[src/rtl/gb_line_scaler_if.sv]
// Pixel-stream input, VGA coordinate input and scaled-pixel output of the GameBoy line scaler.
interface gb_line_scaler_if #(
    parameter int PIX_W = 2
);
    logic [PIX_W-1:0] in_pix;
    logic             in_valid;
    logic             in_sof;
    logic             in_ready;
    logic [15:0]      hcount;
    logic [15:0]      vcount;
    logic [PIX_W-1:0] out_pix;
    logic             out_valid;
    logic             frame_start;
    logic             underrun;

    modport master (
        output in_pix, in_valid, in_sof, hcount, vcount,
        input  in_ready, out_pix, out_valid, frame_start, underrun
    );

    modport slave (
        input  in_pix, in_valid, in_sof, hcount, vcount,
        output in_ready, out_pix, out_valid, frame_start, underrun
    );
endinterface

[src/rtl/gb_line_scaler.sv]
// Ping-pong line buffer replaying GameBoy lines into a centred VGA window; outputs 1 clk after hcount/vcount.
// in_ready drops while two whole lines are buffered; GB_SCALER_GRID_EN overlays an LCD grid.
module gb_line_scaler #(
    parameter int               PIX_W    = 2,
    parameter int               SRC_W    = 160,
    parameter int               SRC_H    = 144,
    parameter int               X_SCALE  = 3,
    parameter int               Y_SCALE  = 3,
    parameter int               X_OFF    = 160,
    parameter int               Y_OFF    = 80,
    parameter logic [PIX_W-1:0] GRID_PIX = {PIX_W{1'b1}}
) (
    input  logic            clk,
    input  logic            reset_n,
    gb_line_scaler_if.slave bus
);
    localparam int CW  = (SRC_W > 1)   ? $clog2(SRC_W)   : 1;
    localparam int RW  = (SRC_H > 1)   ? $clog2(SRC_H)   : 1;
    localparam int XRW = (X_SCALE > 1) ? $clog2(X_SCALE) : 1;
    localparam int YRW = (Y_SCALE > 1) ? $clog2(Y_SCALE) : 1;

    localparam logic [15:0]    X_LO     = 16'(X_OFF);
    localparam logic [15:0]    X_HI     = 16'(X_OFF + SRC_W * X_SCALE);
    localparam logic [15:0]    X_LAST   = 16'(X_OFF + SRC_W * X_SCALE - 1);
    localparam logic [15:0]    Y_LO     = 16'(Y_OFF);
    localparam logic [15:0]    Y_HI     = 16'(Y_OFF + SRC_H * Y_SCALE);
    localparam logic [CW-1:0]  COL_LAST = CW'(SRC_W - 1);
    localparam logic [RW-1:0]  ROW_LAST = RW'(SRC_H - 1);
    localparam logic [XRW-1:0] XR_LAST  = XRW'(X_SCALE - 1);
    localparam logic [YRW-1:0] YR_LAST  = YRW'(Y_SCALE - 1);

    logic [PIX_W-1:0] r_mem [2][SRC_W];

    logic             r_in_ready;
    logic [1:0]       r_full_cnt;
    logic [CW-1:0]    r_wr_col;
    logic             r_wr_bank;
    logic             r_rd_bank;
    logic [XRW-1:0]   r_col_rep;
    logic [CW-1:0]    r_rd_col;
    logic [YRW-1:0]   r_row_rep;
    logic [RW-1:0]    r_src_row;
    logic             r_idle;
    logic             r_urun_line;
    logic [PIX_W-1:0] r_out_pix;
    logic             r_out_valid;
    logic             r_frame_start;
    logic             r_underrun;

    logic             w_xfer;
    logic             w_wr_done;
    logic [CW-1:0]    w_wr_addr;
    logic             w_in_win;
    logic             w_line_start;
    logic             w_line_end;
    logic             w_fstart;
    logic             w_idle;
    logic             w_urun;
    logic [XRW-1:0]   w_col_rep;
    logic [CW-1:0]    w_rd_col;
    logic [YRW-1:0]   w_row_rep;
    logic [RW-1:0]    w_src_row;
    logic             w_adv;
    logic             w_release;
    logic             w_grid;
    logic [1:0]       w_full_nxt;
    logic [PIX_W-1:0] w_pix_nxt;

    assign w_xfer    = bus.in_valid && r_in_ready;
    assign w_wr_addr = bus.in_sof ? '0 : r_wr_col;
    assign w_wr_done = w_xfer && !bus.in_sof && (r_wr_col == COL_LAST);

    assign w_in_win     = (bus.hcount >= X_LO) && (bus.hcount < X_HI) &&
                          (bus.vcount >= Y_LO) && (bus.vcount < Y_HI);
    assign w_line_start = w_in_win && (bus.hcount == X_LO);
    assign w_line_end   = w_in_win && (bus.hcount == X_LAST);
    assign w_fstart     = w_line_start && (bus.vcount == Y_LO);

    // Line-start values are forced so a line always replays from column 0, even after an aborted line.
    assign w_idle    = w_fstart ? 1'b0 : r_idle;
    assign w_urun    = w_line_start ? ((r_full_cnt == 2'd0) && !w_idle) : r_urun_line;
    assign w_col_rep = w_line_start ? '0 : r_col_rep;
    assign w_rd_col  = w_line_start ? '0 : r_rd_col;
    assign w_row_rep = w_fstart ? '0 : r_row_rep;
    assign w_src_row = w_fstart ? '0 : r_src_row;

    assign w_adv     = w_line_end && !w_urun && !w_idle;
    assign w_release = w_adv && (w_row_rep == YR_LAST);

`ifdef GB_SCALER_GRID_EN
    assign w_grid = (w_col_rep == '0) || (w_row_rep == '0);
`else
    assign w_grid = 1'b0;
`endif

    always_comb begin
        w_full_nxt = r_full_cnt;
        if (w_wr_done && !w_release) begin
            w_full_nxt = r_full_cnt + 2'd1;
        end else if (!w_wr_done && w_release) begin
            w_full_nxt = r_full_cnt - 2'd1;
        end
    end

    always_comb begin
        w_pix_nxt = '0;
        if (w_in_win) begin
            if (!w_urun && !w_idle) begin
                w_pix_nxt = r_mem[r_rd_bank][w_rd_col];
            end
            if (w_grid) begin
                w_pix_nxt = GRID_PIX;
            end
        end
    end

    always_ff @(posedge clk) begin
        if (w_xfer) begin
            r_mem[r_wr_bank][w_wr_addr] <= bus.in_pix;
        end
    end

    always_ff @(posedge clk or negedge reset_n) begin
        if (!reset_n) begin
            r_in_ready    <= 1'b0;
            r_full_cnt    <= '0;
            r_wr_col      <= '0;
            r_wr_bank     <= 1'b0;
            r_rd_bank     <= 1'b0;
            r_col_rep     <= '0;
            r_rd_col      <= '0;
            r_row_rep     <= '0;
            r_src_row     <= '0;
            r_idle        <= 1'b0;
            r_urun_line   <= 1'b0;
            r_out_pix     <= '0;
            r_out_valid   <= 1'b0;
            r_frame_start <= 1'b0;
            r_underrun    <= 1'b0;
        end else begin
            r_full_cnt <= w_full_nxt;
            r_in_ready <= (w_full_nxt != 2'd2);
            if (w_xfer) begin
                if (w_wr_done) begin
                    r_wr_col  <= '0;
                    r_wr_bank <= ~r_wr_bank;
                end else begin
                    r_wr_col <= w_wr_addr + 1'b1;
                end
            end

            r_out_pix     <= w_pix_nxt;
            r_out_valid   <= w_in_win;
            r_frame_start <= w_fstart;
            r_underrun    <= w_line_start && w_urun;

            if (w_in_win) begin
                r_urun_line <= w_urun;
                r_idle      <= w_idle;
                if (w_col_rep == XR_LAST) begin
                    r_col_rep <= '0;
                    r_rd_col  <= (w_rd_col == COL_LAST) ? '0 : w_rd_col + 1'b1;
                end else begin
                    r_col_rep <= w_col_rep + 1'b1;
                    r_rd_col  <= w_rd_col;
                end
                r_row_rep <= w_row_rep;
                r_src_row <= w_src_row;
                if (w_adv) begin
                    if (w_row_rep == YR_LAST) begin
                        r_row_rep <= '0;
                        r_rd_bank <= ~r_rd_bank;
                        // Last source row of the frame: hold off until the next frame_start.
                        if (w_src_row == ROW_LAST) begin
                            r_src_row <= '0;
                            r_idle    <= 1'b1;
                        end else begin
                            r_src_row <= w_src_row + 1'b1;
                        end
                    end else begin
                        r_row_rep <= w_row_rep + 1'b1;
                    end
                end
            end
        end
    end

    assign bus.in_ready    = r_in_ready;
    assign bus.out_pix     = r_out_pix;
    assign bus.out_valid   = r_out_valid;
    assign bus.frame_start = r_frame_start;
    assign bus.underrun    = r_underrun;
endmodule

[src/flat_wrapper.sv]
// flat-port wrapper written by rule: the top's interface ports become plain ports
module gb_line_scaler_flat 
#(
    parameter int               PIX_W    = 2,
    parameter int               SRC_W    = 160,
    parameter int               SRC_H    = 144,
    parameter int               X_SCALE  = 3,
    parameter int               Y_SCALE  = 3,
    parameter int               X_OFF    = 160,
    parameter int               Y_OFF    = 80,
    parameter logic [PIX_W-1:0] GRID_PIX = {PIX_W{1'b1}}
)
  (clk, reset_n, bus_in_pix, bus_in_valid, bus_in_sof, bus_hcount, bus_vcount, bus_in_ready, bus_out_pix, bus_out_valid, bus_frame_start, bus_underrun);
  gb_line_scaler_if #(.PIX_W(PIX_W)) bus_i ();
  input  logic clk;
  input  logic reset_n;
  input wire logic [$bits(bus_i.in_pix)-1:0] bus_in_pix;
  input wire logic [$bits(bus_i.in_valid)-1:0] bus_in_valid;
  input wire logic [$bits(bus_i.in_sof)-1:0] bus_in_sof;
  input wire logic [$bits(bus_i.hcount)-1:0] bus_hcount;
  input wire logic [$bits(bus_i.vcount)-1:0] bus_vcount;
  output wire logic [$bits(bus_i.in_ready)-1:0] bus_in_ready;
  output wire logic [$bits(bus_i.out_pix)-1:0] bus_out_pix;
  output wire logic [$bits(bus_i.out_valid)-1:0] bus_out_valid;
  output wire logic [$bits(bus_i.frame_start)-1:0] bus_frame_start;
  output wire logic [$bits(bus_i.underrun)-1:0] bus_underrun;
  assign bus_i.in_pix = bus_in_pix;
  assign bus_i.in_valid = bus_in_valid;
  assign bus_i.in_sof = bus_in_sof;
  assign bus_i.hcount = bus_hcount;
  assign bus_i.vcount = bus_vcount;
  assign bus_in_ready = bus_i.in_ready;
  assign bus_out_pix = bus_i.out_pix;
  assign bus_out_valid = bus_i.out_valid;
  assign bus_frame_start = bus_i.frame_start;
  assign bus_underrun = bus_i.underrun;
  gb_line_scaler #(.PIX_W(PIX_W), .SRC_W(SRC_W), .SRC_H(SRC_H), .X_SCALE(X_SCALE), .Y_SCALE(Y_SCALE), .X_OFF(X_OFF), .Y_OFF(Y_OFF), .GRID_PIX(GRID_PIX)) u_core (.clk(clk), .reset_n(reset_n), .bus(bus_i));
endmodule
[config.mk]
export PLATFORM = asap7
export DESIGN_NAME = gb_line_scaler_flat
export DESIGN_NICKNAME = d
export VERILOG_FILES = /design/src/rtl/gb_line_scaler_if.sv /design/src/rtl/gb_line_scaler.sv /design/src/flat_wrapper.sv
export SDC_FILE = /design/constraint.sdc
export NUM_CORES = 1
export LEC_CHECK = 0
export BUFFER_PORTS_ARGS = -buffer_cell BUFx2_ASAP7_75t_R
export CAP_MARGIN = 10
export CORE_ASPECT_RATIO = 0.5
export CORE_UTILIZATION = 40
export CORNER = BC
export CTS_BUF_LIST = BUFx2_ASAP7_75t_R
export CTS_CLUSTER_DIAMETER = 8
export DETAILED_ROUTE_END_ITERATION = 10
export GPL_TIMING_DRIVEN = 1
export SLEW_MARGIN = 20
export SYNTH_ARGS = -nofsm -noshare
export SYNTH_HDL_FRONTEND = slang
export SYNTH_SLANG_ARGS = --single-unit
[constraint.sdc]
# times in ps, capacitances in fF
create_clock -name clk -period 430 [get_ports clk]
set_input_delay 21.5 -clock clk [delete_from_list [all_inputs] [get_ports clk]]
set_output_delay 21.5 -clock clk [all_outputs]
set_load 1 [all_outputs]
# Word-level counts from Yosys, hierarchy flattened

Memories as Yosys holds them, arrays and structs flattened.
Index checks and enable logic that the tools add are counted.

Bits in registers: 40
Logic and storage cells: 99
Memories: 1
Output and inout bits: 6
Bits in writable memories: 640

$lt $le $gt $ge: 7
Mux-type cells: 30
Reduce and logical (&&, ||, !) cells: 26
Equal/unequal tests: 9
Add/sub/neg operators: 7
Bitwise operators: 4

Memories:

| name         | depth | bits a word | rd ports | clocked after memory_dff | write ports | line                 | RTL |
|---|---|---|---|---|---|---|---|
| u_core.r_mem | 2     | 320         | 1        | 0                        | 1           | gb_line_scaler.sv:32 | `logic [PIX_W-1:0] r_mem [2][SRC_W];` |

Operators with widths:

| kind                 | number |
|---|---|
| $mux 320             | 1 |
| $mux 8               | 9 |
| $lt 16x10->1 const B | 2 |
| $add 8x1->8 const B  | 3 |
| $eq 8x8->1 const B   | 3 |
| $mux 2               | 12 |
| $ge 9x9->1 const B   | 2 |
| $logic_and 1x1->1    | 18 |
| $not 8->9            | 2 |
| $bmux 2 s8           | 1 |
| $demux 2 s8          | 1 |
| $eq 16x10->1 const B | 1 |
| $eq 16x7->1 const B  | 1 |
| $eq 16x8->1 const B  | 1 |
| $ge 16x7->1 const B  | 1 |
| $ge 16x8->1 const B  | 1 |
| $lt 9x1->1 const B   | 1 |
| $add 2x1->2 const B  | 3 |
| $mux 1               | 6 |
| $logic_not 1->1      | 5 |
| $eq 2x2->1 const B   | 2 |
| $reduce_and 3->1     | 1 |
| $logic_not 2->1      | 1 |
| $ne 2x2->1 const B   | 1 |
| other kinds (3)      | 4 |

# Depth between registers and ports, before layout

Gate-level depths: netlist of run 1.

Depth in word-level cells: 18
Depth in mapped cells: 13
Gate-level depth less buffers: 12

# Worst setup path before layout of run 1

Ideal clock, no wire load.

Path type: input to register
From: input bus_hcount[15]
To: register u_core.r_src_row[7]
Required time: 414.8 ps
Arrival time: 324.9 ps
Buffers on the path: 1
Setup time: 15.2 ps
Slack: 89.9 ps
Cell stages on the path: 11
Cells stage by stage: OR4x1 OR4x1 OR4x2 OA21x2 OR4x1 BUFx3 OR3x2 OR4x2 OR2x2 OR5x1 AOI22x1

Word-level cells in the longest chain between the ends: 14

Ends and longest elaborated chain:

| element                                                              | line                  | RTL |
|---|---|---|
| start, declared                                                      | flat_wrapper.sv:20    | `input wire logic [$bits(bus_i.hcount)-1:0] bus_hcount;` |
| parallel branches: the longest is 14 deep, another holds $ge 16x8->1 | --                    |  |
| end signal, assigned                                                 | gb_line_scaler.sv:168 | `r_src_row <= w_src_row;` |
| end signal, assigned                                                 | gb_line_scaler.sv:178 | `r_src_row <= w_src_row + 1'b1;` |
| end, declared                                                        | gb_line_scaler.sv:42  | `logic [RW-1:0] r_src_row;` |

Parallel ways; which one is timed is not known.
A chain may end at the register's enable or synchronous reset.

# Worst setup path in the final report of run 1

From: register u_core.r_rd_bank
To: register u_core.r_out_pix[0] (netlist: u_core.bus.out_pix[0])

Word-level cells in the longest chain between the ends: 6

Ends and longest elaborated chain:

| element                                    | line                  | RTL |
|---|---|---|
| start, declared                            | gb_line_scaler.sv:38  | `logic r_rd_bank;` |
| start signal, assigned                     | gb_line_scaler.sv:172 | `r_rd_bank <= ~r_rd_bank;` |
| $mem_v2 2x320                              | --                    |  |
| $bmux 2 s8                                 | gb_line_scaler.sv:109 | `w_pix_nxt = r_mem[r_rd_bank][w_rd_col];` |
| $mux 2 (implied by the code) (2 in series) | gb_line_scaler.sv:109 |  |
| $mux 2                                     | gb_line_scaler.sv:108 | `if (!w_urun && !w_idle) begin` |
| $mux 2                                     | gb_line_scaler.sv:107 | `if (w_in_win) begin` |
| via u_core.w_pix_nxt[0]                    | gb_line_scaler.sv:67  | `logic [PIX_W-1:0] w_pix_nxt;` |
| end signal, assigned                       | gb_line_scaler.sv:152 | `r_out_pix <= w_pix_nxt;` |
| end, declared                              | gb_line_scaler.sv:45  | `logic [PIX_W-1:0] r_out_pix;` |

The timed path passes the listed nets, and every way through them passes these cells. The select of a mux whose other input is x is not followed.

==> results of run 1 <==
==> timing repair <==
item	in CTS	in global routing
hold buffers	70	6
endpoints found under the hold margin	241	53
setup endpoints to repair	0	0
==> Yosys cell counts (2+ instances only) <==
cell type and n:
INVx1 108, INVx2 2, AND4x1 11, AOI21x1 15
BUFx2 294, AOI211x1 2, DFFASRHQNx1 40, AND5x1 2
OA21x2 435, OR3x1 121, AND2x2 467, AO21x1 539
AO32x1 2, AO221x1 64, NAND2x1 612, OAI21x1 11
OA211x2 145, NOR2x1 278, NAND3x1 3, DFFHQNx1 640
OR5x1 8, AO33x2 12, OAI22x1 33, XNOR2x2 9
OR2x2 17, AND3x1 126, OR4x2 2, OR4x1 19
==> metal layers <==
layer / global-route usage [%] / vias to the layer above / part of all wire, %
M1: - / 13748 / -
M2: 26.5 / 20669 / 41
M3: 20.6 / 2221 / 46
M4: 3.23 / 255 / 11
M5: 1.65 / 4 / 2.0
M6: 0 / 0 / 0.0078
M7: 0 / - / 0
==> critical path: stages, from the launching register on <==
cell and delay [ps]:
DFFASRHQNx1 54, BUFx3 28, BUFx3 27, BUFx6f 28, AND2x2 34, AO21x1 17
OA211x2 23, OAI22x1 9, OR3x1 21, AO33x2 28, OA21x2 18, OA21x2 17
==> through the flow <==
step,std cells,cell area (um^2)
3_3_place_gp,4163,505
4_1_cts,4413,523
6_report,4420,523
3_5_place_dp,4163,505
2_1_floorplan,4064,507
5_1_grt,4420,523
==> area by class of cell <==
type                            instances  area [um^2]
Fill cell                            6168          724
Clock buffer                          150         10.9
Inverter                              110         4.91
Multi-Input combinational cell       2939          277
Clock inverter                         30         1.87
Tie cell                               40         1.75
Tap cell                              278         8.11
Timing Repair Buffer                  193         16.8
Sequential cell                       680          202
==> how the worst max path moves through the flow <==
stage | depth (start not counted) | endpoint | from
finish | 11 | u_core.bus.out_pix[0] | u_core.r_rd_bank
global route | 12 | u_core.bus.out_pix[0] | u_core.r_rd_bank
CTS | 11 | u_core.bus.out_pix[0] | u_core.r_rd_bank
detailed placement | 11 | u_core.r_src_row[7] | bus_hcount[9]
global placement | 11 | u_core.r_src_row[7] | bus_hcount[9]
floorplan | 11 | u_core.r_src_row[7] | bus_hcount[15]
==> kinds of logic (layout without fill, tap and decap cells) <==
family,after synthesis,in the layout,share of synthesized area [%]
compound gates,1260,1260,25.4
simple gates,1668,1668,29.1
buf+inv,405,483,5.22
xor+xnor,11,11,0.352
other cells,1,40,0.00866
flops,680,680,39.9
==> where the power goes <==
group | total, uW | internal [uW] | switching [uW]
logic | 212 | 84.1 | 127
clock network | 1380 | 480 | 901
registers | 2430 | 2390 | 32.4
==> registers in the layout (all words and copies together) (netlist names), 2 cells and up <==
name,count
u_core.bus.out_pix,2
u_core.r_wr_col,8
u_core.r_row_rep,2
u_core.r_col_rep,2
u_core.r_full_cnt,2
u_core.r_mem,640
u_core.r_rd_col,8
u_core.r_src_row,8
==> metrics.yaml, run 1 <==
status: "finished, final reports clean"
grt_pass1_vias: 32536
crit_type: "flip-flop to flip-flop"
core_um2: 1250
route.m4.wl_um: 1360
row_count: 92
htreeDepth: 3
setup_viol: 0
dp_slack_ps: 41.1
mostFrequentLayoutCells: "DFFHQNx1, NAND2x1, AO21x1, AND2x2, OA21x2"
period_share_pct: 83.4
drt-pass1-iter-count: 4
fp.dieW_um: 52.3
ys_types: 36
wl_m3_um: 5930
synth-async-reset-ratio_pct: 5.88
drc: 0
wl_um: 12900
grt_overflow: 0
drt_iter0_drc: 801
slew_headroom_pct: 28.9
r2r_cells: 11
hold_start: "bus_vcount[13]"
timing.hold.ws_ps: 14.3
setup_slack_ps: 71.3
grt_max_degree: 98
numCtsBuffers: 111
r2r-start: "u_core.r_rd_bank"
start_kind: "flip-flop"
syn_area_um2: 505
clock-root-buffer: "BUFx2"
worst_slew_pin_slew_ps: 227
vias: 36897
clk_pin_slew_ps: 22
drtAntennaViolNets: 0
gr-usage-all-layers_pct: 10.6
layout_commonest_cell: "DFFHQNx1"
min_period_ps: 359
synth-seq-cells: 680
cts.path.max_buffers: 3
power_density_nw_per_um2: 7680
r2r_setup_slack_ps: 71
max_freq_mhz: 2790
fp.dieH_um: 27.1
grt_pass1_wl_um: 18800
synth_warnings: 1
synth_ff_type: "DFFHQNx1"
fin_util_pct: 41.9
diodes: 0
hold_viol_final: 0
hold_depth: 9
avgSynthCellArea_um2: 0.126
final_max_slew_viol_count: 0
synth_top_area_share_pct: 36.9
critPathRequiredTime_ps: 510
cts_setup_buffers: 0
drv_cap: 0
fin_worst_skew_ps: 11.1
drive_gt1_share_pct: 35.5
cts_tree: "built"
wl_m2_um: 5340
area_delta_synth_final_pct: 3.56
setup_tns_ps: 0
cts.sinks: 680
dp_hpwl_um: 8140
vias_per_cell: 8.35
cellLeakagePower_uw: 0.376
cp-end-kind: "flip-flop"
rsz0062_at_grt: "no"
finalPower_uw: 4020
portBuffers: 43
min_to: "u_core.bus.out_valid"
worstPathMaxFanout: 65
peakVddDrop_mv: 1.94
start_util_pct: 40.5
ys_seq_area_share_pct: 39.9
cts_resized: 0
wl_per_cell_um: 2.91
worstSkewPairLatency_ps: 99
yosys-top-cells-area: "DFFHQNx1, NAND2x1, AO21x1, OA21x2, AND2x2"
fin_nets: 4113
reg2reg_to: "u_core.bus.out_pix[0]"
hp-class: "input pin to flip-flop"
gp_congestion: 0.581
yosys.area.top_type: "DFFHQNx1"
dieArea_um2: 1420
io_pins: 44
synth_cells: 4025
arrival_ps: 439
No activity file was read; power rests on OpenSTA's default activity.
==> run 2, diff against run 1 <==
==> constraint.sdc (replaced) <==
# times in ps, capacitances in fF
create_clock -name clk -period 330 [get_ports clk]
set_input_delay 16.5 -clock clk [delete_from_list [all_inputs] [get_ports clk]]
set_output_delay 16.5 -clock clk [all_outputs]
set_load 1 [all_outputs]
==> run 2 against run 1 <==
- sequential power up 30%
- routed wire length grew 2.4%
- cell count increased by 1.7%
- sequential cell count unchanged
- non-clock buffer count increased by 86
- design area rose by 1.8%
- global-route usage grew 0.29 points
- critical path depth rose by 1
- maximum frequency rose by 9.5%
- clock skew shrank 2.2 ps
- count of clock-buffer cells in the layout is 4 higher
- critical endpoint is now u_core.bus.out_pix[1]
- largest cell class unchanged
- highest routed layer is now M7
==> metrics.yaml, run 2 (synthesized netlist as in run 1, its figures left out) <==
area_delta_synth_final_pct: 5.37  # was 3.56%
fin_nets: 4199  # was 4113
r2r-start: "u_core.r_rd_bank"  # unchanged
cts.sinks: 680  # unchanged
cp-end-kind: "flip-flop"  # unchanged
dr.max_layer_used: "M7"  # was M6
fin_worst_skew_ps: 8.96  # was 11.1 ps
gr-usage-all-layers_pct: 10.9  # was 10.6%
hold_viol_final: 0  # unchanged
max_freq_mhz: 3050  # was 2790 MHz
drive_gt1_share_pct: 36.5  # was 35.5%
route.m4.wl_um: 1390  # was 1360 um
status: "finished, final reports clean"  # unchanged
rsz0062_at_grt: "no"  # unchanged
crit_type: "flip-flop to flip-flop"  # unchanged
diodes: 0  # unchanged
fp.dieH_um: 27.1  # unchanged
regMostFlops: "u_core.r_mem"  # unchanged
dp_slack_ps: -10.1  # was 41.1 ps
largest_register_ffs: 640  # unchanged
row_count: 92  # unchanged
dieArea_um2: 1420  # unchanged
io_pins: 44  # unchanged
drt_iter0_drc: 805  # was 801
fin_util_pct: 42.7  # was 41.9%
clock-root-buffer: "BUFx2"  # unchanged
period_share_pct: 99.3  # was 83.4%
wl_m2_um: 5390  # was 5340 um
critPathRequiredTime_ps: 416  # was 510 ps
power_density_nw_per_um2: 9790  # was 7680 nW/um^2
layout_commonest_cell: "DFFHQNx1"  # unchanged
gp_congestion: 0.609  # was 0.581
fin_cells: 4497  # was 4420
setup_tns_ps: 0  # unchanged
drtAntennaViolNets: 0  # unchanged
worstPathMaxFanout: 51  # was 65
clk_pin_slew_ps: 20  # was 22 ps
mostFrequentLayoutCells: "DFFHQNx1, NAND2x1, AO21x1, AND2x2, OA21x2"  # unchanged
finalPower_uw: 5210  # was 4020 uW
arrival_ps: 413  # was 439 ps
cts_tree: "built"  # unchanged
r2r_cells: 12  # was 11
portBuffers: 43  # unchanged
drt-pass1-iter-count: 4  # unchanged
setup_slack_ps: 2.46  # was 71.3 ps
core_um2: 1250  # unchanged
wl_per_cell_um: 2.93  # was 2.91 um
drc: 0  # unchanged
hold_depth: 7  # was 9
slew_headroom_pct: 36.6  # was 28.9%
worst_slew_pin_slew_ps: 203  # was 227 ps
vias: 37224  # was 36897
hp-class: "input pin to flip-flop"  # unchanged
hold_start: "bus_in_pix[1]"  # was bus_vcount[13]
final_max_slew_viol_count: 0  # unchanged
dp_hpwl_um: 8500  # was 8140 um
grt_pass1_wl_um: 19200  # was 18800 um
min_to: "u_core.r_mem[0][179]"  # was u_core.bus.out_valid
min_period_ps: 328  # was 359 ps
r2r_setup_slack_ps: 2  # was 71 ps
numCtsBuffers: 111  # unchanged
grt_pass1_vias: 32726  # was 32536
cts.path.max_buffers: 3  # unchanged
grt_max_degree: 63  # was 98
cellLeakagePower_uw: 0.390  # was 0.376 uW
wl_m3_um: 6130  # was 5930 um
vias_per_cell: 8.28  # was 8.35
peakVddDrop_mv: 2.90  # was 1.94 mV
start_util_pct: 40.5  # unchanged
setup_viol: 0  # unchanged
wl_um: 13200  # was 12900 um
reg2reg_to: "u_core.bus.out_pix[1]"  # was u_core.bus.out_pix[0]
grt_overflow: 0  # unchanged
worstSkewPairLatency_ps: 98  # was 99 ps
drv_cap: 0  # unchanged
post-place-cells: 4238  # was 4163
start_kind: "flip-flop"  # unchanged
cts_setup_buffers: 0  # unchanged
htreeDepth: 3  # unchanged
fp.dieW_um: 52.3  # unchanged
-- run 2: metrics by stage --
stage / hold WS [ps] / instance area, um^2
5_1_grt: 1.14 / 532
6_report: 15.8 / 532
4_1_cts: 0.150 / 531
3_5_place_dp: 35.6 / 513
2_1_floorplan: -0.403 / 507
3_3_place_gp: 35.5 / 513
-- run 2: timing repair --
item | 4_1_cts | 5_1_grt
hold endpoints to repair | 324 | 9
endpoints found under the setup margin | 0 | 2
hold buffers | 82 | 5
resized for setup | 0 | 2
-- run 2: layer usage --
metal | global-route usage [%] | vias to the layer above
M1 | - | 13912
M2 | 27.2 | 20736
M3 | 21.3 | 2295
M4 | 3.02 | 277
M5 | 1.78 | 2
M6 | 0 | 2
M7 | 0 | -
-- run 2: worst max-delay path by stage --
stage	slack, ps	from	depth (start not counted)	end
5_1_grt	0.09	u_core.r_rd_bank	13	u_core.bus.out_pix[0]
4_1_cts	5	u_core.r_rd_bank	13	u_core.bus.out_pix[0]
3_5_place_dp	-10	bus_hcount[10]	14	u_core.bus.out_pix[0]
3_3_place_gp	-9	bus_hcount[10]	14	u_core.bus.out_pix[0]
6_report	2	u_core.r_rd_bank	12	u_core.bus.out_pix[1]
2_1_floorplan	-4	bus_hcount[10]	11	u_core.r_src_row[7]
-- run 2: layout make-up --
cell class                 instances  area (um^2)
clock buffer                     154         11.2
timing repair buffer             279         26.5
tie                               40         1.75
tap                              278         8.11
multi-input combinational       2939          277
inverter                         110         4.91
clock inverter                    17        0.962
sequential                       680          202
fill                            6132          715
-- run 2: report_power, final --
group          internal [uW]  switching, uW
clock                    623           1140
combinational            120            171
sequential              3120           42.4
total                   3860           1350
-- run 2: critical path, stage by stage, from the launching register on --
cell         delay, ps
DFFASRHQNx1         49
BUFx6f              20
BUFx6f              20
AND2x2              32
AO21x1              17
AND2x2              15
OA211x2             22
OR3x1               23
OAI22x1             12
OR3x1               19
AO33x2              24
OA21x2              17
OA21x2              16
==> run 3, diff against run 2 <==
--- a/config.mk
+++ b/config.mk
@@ -5,10 +5,11 @@
 export SDC_FILE = /design/constraint.sdc
 export NUM_CORES = 1
 export LEC_CHECK = 0
+export ABC_AREA = 1
 export BUFFER_PORTS_ARGS = -buffer_cell BUFx2_ASAP7_75t_R
 export CAP_MARGIN = 10
 export CORE_ASPECT_RATIO = 0.5
-export CORE_UTILIZATION = 40
+export CORE_UTILIZATION = 30
 export CORNER = BC
 export CTS_BUF_LIST = BUFx2_ASAP7_75t_R
 export CTS_CLUSTER_DIAMETER = 8
==> run 3 against run 2 <==
- register-to-register slack gained 22 ps
- combinational power down 10%
- count of clock-buffer cells in the layout stayed put
- largest power group unchanged
- maximum frequency rose by 4.5%
==> metrics.yaml, run 3 <==
top_usage_layer: "M2"  # unchanged
clock-root-buffer: "BUFx2"  # unchanged
grt_max_degree: 91  # was 63
finalPower_uw: 5210  # about the same
fill_cells: 7652  # was 6132
dieArea_um2: 1920  # was 1420 um^2
drt-pass1-iter-count: 4  # unchanged
min_period_ps: 313  # was 328 ps
r2r-start: "u_core.r_rd_bank"  # unchanged
status: "finished, final reports clean"  # unchanged
fin_worst_skew_ps: 11.9  # was 8.96 ps
place_area_um2: 529  # was 513 um^2
mostFrequentLayoutCells: "NOR2x1, AO21x1, DFFHQNx1, AND3x1, OA21x2"  # was DFFHQNx1, NAND2x1, AO21x1, AND2x2, OA21x2
syn_area_um2: 521  # was 505 um^2
rsz0062_at_grt: "no"  # unchanged
worst_slew_pin_slew_ps: 203  # about the same
synth-seq-cells: 680  # unchanged
period_share_pct: 95.0  # was 99.3%
synth.most_common_cell: "NOR2x1"  # was DFFHQNx1
cts_setup_buffers: 0  # unchanged
area_delta_synth_final_pct: 5.19  # was 5.37%
synth_warnings: 1  # unchanged
hold_depth: 4  # was 7
setup_slack_ps: 16.6  # was 2.46 ps
design_area_um2: 548  # was 532 um^2
htreeDepth: 3  # unchanged
drt_iter0_drc: 640  # was 805
arrival_ps: 391  # was 413 ps
drtAntennaViolNets: 0  # unchanged
synth-async-reset-ratio_pct: 5.88  # unchanged
setup_viol: 0  # unchanged
vias_per_cell: 7.99  # was 8.28
r2r_cells: 11  # was 12
clk_pin_slew_ps: 19  # was 20 ps
start_util_pct: 30.3  # was 40.5%
final_max_slew_viol_count: 0  # unchanged
r2r_setup_slack_ps: 24  # was 2 ps
yosys-top-cells-area: "DFFHQNx1, NOR2x1, AO21x1, OA21x2, AND3x1"  # was DFFHQNx1, NAND2x1, AO21x1, OA21x2, AND2x2
worstPathMaxFanout: 9  # was 51
m3_usage_pct: 16.0  # was 21.3%
gr-usage-all-layers_pct: 8.01  # was 10.9%
io_pins: 44  # unchanged
peakVddDrop_mv: 3.21  # was 2.90 mV
reg2reg_to: "u_core.bus.out_pix[1]"  # unchanged
vias: 37574  # was 37224
fp.dieH_um: 31.5  # was 27.1 um
core_um2: 1720  # was 1250 um^2
numCtsBuffers: 114  # was 111
grt_pass1_vias: 34163  # was 32726
grt_overflow: 0  # unchanged
ys_seq_area_share_pct: 38.7  # was 39.9%
max_freq_mhz: 3190  # was 3050 MHz
timing.hold.ws_ps: 6.19  # was 15.8 ps
synth_commonest_cells: "NOR2x1, AO21x1, DFFHQNx1"  # was DFFHQNx1, NAND2x1, AO21x1
avgSynthCellArea_um2: 0.124  # was 0.126 um^2
hold_viol_final: 0  # unchanged
ys_types: 43  # was 36
grt_pass1_wl_um: 19400  # was 19200 um
diodes: 0  # unchanged
dp_slack_ps: 12.4  # was -10.1 ps
setup_tns_ps: 0  # unchanged
min_to: "u_core.r_mem[0][79]"  # was u_core.r_mem[0][179]
synth_top_area_share_pct: 35.8  # was 36.9%
wl_per_cell_um: 2.79  # was 2.93 um
hold_start: "bus_in_pix[1]"  # unchanged
synth_cells: 4198  # was 4025
row_count: 108  # was 92
drc: 0  # unchanged
cellLeakagePower_uw: 0.391  # was 0.390 uW
drv_cap: 0  # unchanged
crit_type: "input pin to flip-flop"  # was flip-flop to flip-flop
worstSkewPairLatency_ps: 102  # was 98 ps
yosys.area.top_type: "DFFHQNx1"  # unchanged
critPathRequiredTime_ps: 408  # was 416 ps
cts_tree: "built"  # unchanged
fin_nets: 4352  # was 4199
start_kind: "input pin"  # was flip-flop
hp-class: "input pin to flip-flop"  # unchanged
fp.dieW_um: 60.9  # was 52.3 um
portBuffers: 43  # unchanged
drive_gt1_share_pct: 25.3  # was 36.5%
gp_congestion: 0.568  # was 0.609
cts_resized: 0  # unchanged
layout_commonest_cell: "NOR2x1"  # was DFFHQNx1
slew_headroom_pct: 36.5  # was 36.6%
use_m2_pct: 19.7  # was 27.2%
cts.sinks: 680  # unchanged
synth_ff_type: "DFFHQNx1"  # unchanged
cp-end-kind: "flip-flop"  # unchanged
m4_usage_pct: 1.85  # was 3.02%
regMostFlops: "u_core.r_mem"  # unchanged
largest_register_ffs: 640  # unchanged
power_density_nw_per_um2: 9500  # was 9790 nW/um^2
wl_um: 13100  # was 13200 um
dp_hpwl_um: 8350  # was 8500 um
cts.path.max_buffers: 3  # unchanged
==> run 3: cell count changes in the layout (fill, tap and decap cells not counted), moves of 179 or more <==
cell	delta
AND2x2	-416
AND3x1	+224
AO21x1	+179
AOI21x1	+206
NAND2x1	-496
NOR2x1	+588
OR2x2	+241
==> run 3: final cells by class <==
type	count	area [um^2]	share of cell area (%)
Multi-Input combinational cell	3116	292	53.3
Sequential cell	680	202	36.8
Timing Repair Buffer	270	26.0	4.75
Clock buffer	154	11.2	2.05
Tap cell	326	9.51	1.74
Inverter	92	4.36	0.796
Tie cell	40	1.75	0.319
Clock inverter	23	1.44	0.263
==> run 3: repair_timing <==
| action | in CTS | in global routing |
|---|---|---|
| setup endpoints to repair | 0 | 0 |
| hold endpoints to repair | 340 | 4 |
| hold buffers | 86 | 3 |
==> run 3: logic make-up (layout without fill, tap and decap cells) <==
logic type | after synthesis | in the layout | share of synthesized area [%]
simple gates | 1681 | 1681 | 28.6
compound gates | 1420 | 1420 | 27.0
flops | 680 | 680 | 38.7
buf+inv | 401 | 539 | 5.24
xor+xnor | 15 | 15 | 0.465
other cells | 1 | 40 | 0.00840
==> run 3: through the flow <==
stage,cells,util (%)
after floorplan,4237,-
after global placement,4435,30.8
after detailed placement,4435,30.8
after CTS,4698,31.9
after global routing,4701,31.9
final,4701,31.9
==> run 3: how the worst max path moves through the flow <==
stage / from / endpoint / slack (ps) / depth (start not counted)
finish: bus_hcount[13] / u_core.r_src_row[3] / 17 / 23
floorplan: bus_hcount[14] / u_core.r_src_row[3] / 62 / 15
CTS: bus_hcount[13] / u_core.r_src_row[3] / 39 / 23
detailed placement: bus_vcount[11] / u_core.bus.out_pix[1] / 12 / 18
global route: u_core.r_rd_bank / u_core.bus.out_pix[0] / 16 / 11
global placement: bus_vcount[14] / u_core.bus.out_pix[1] / 12 / 18
==> run 3: power by group <==
group          switching, uW  internal [uW]
clock network           1160            638
registers               38.4           3110
logic                    156            105
total                   1360           3850
==> run 3: worst max-delay path: stages <==
cell and delay, ps:
BUFx2 11, BUFx2 13, BUFx2 15, NOR2x2 9, BUFx2 19, NAND2x1 12
NOR3x1 10, BUFx2 17, NOR2x2 10, BUFx2 18, NAND3x2 13, BUFx2 24
INVx5 12, AND2x4 18, BUFx2 25, NOR2x2 15, INVx2 9, AOI21x1 9
BUFx2 17, AND4x2 24, BUFx2 19, AND3x4 22, XOR2x2 24
==> run 3: layer usage <==
metal	up-vias	routed length (um)
M1	14297	-
M2	21000	5380
M3	2009	6230
M4	268	1180
M5	0	302
M6	0	0
M7	-	0
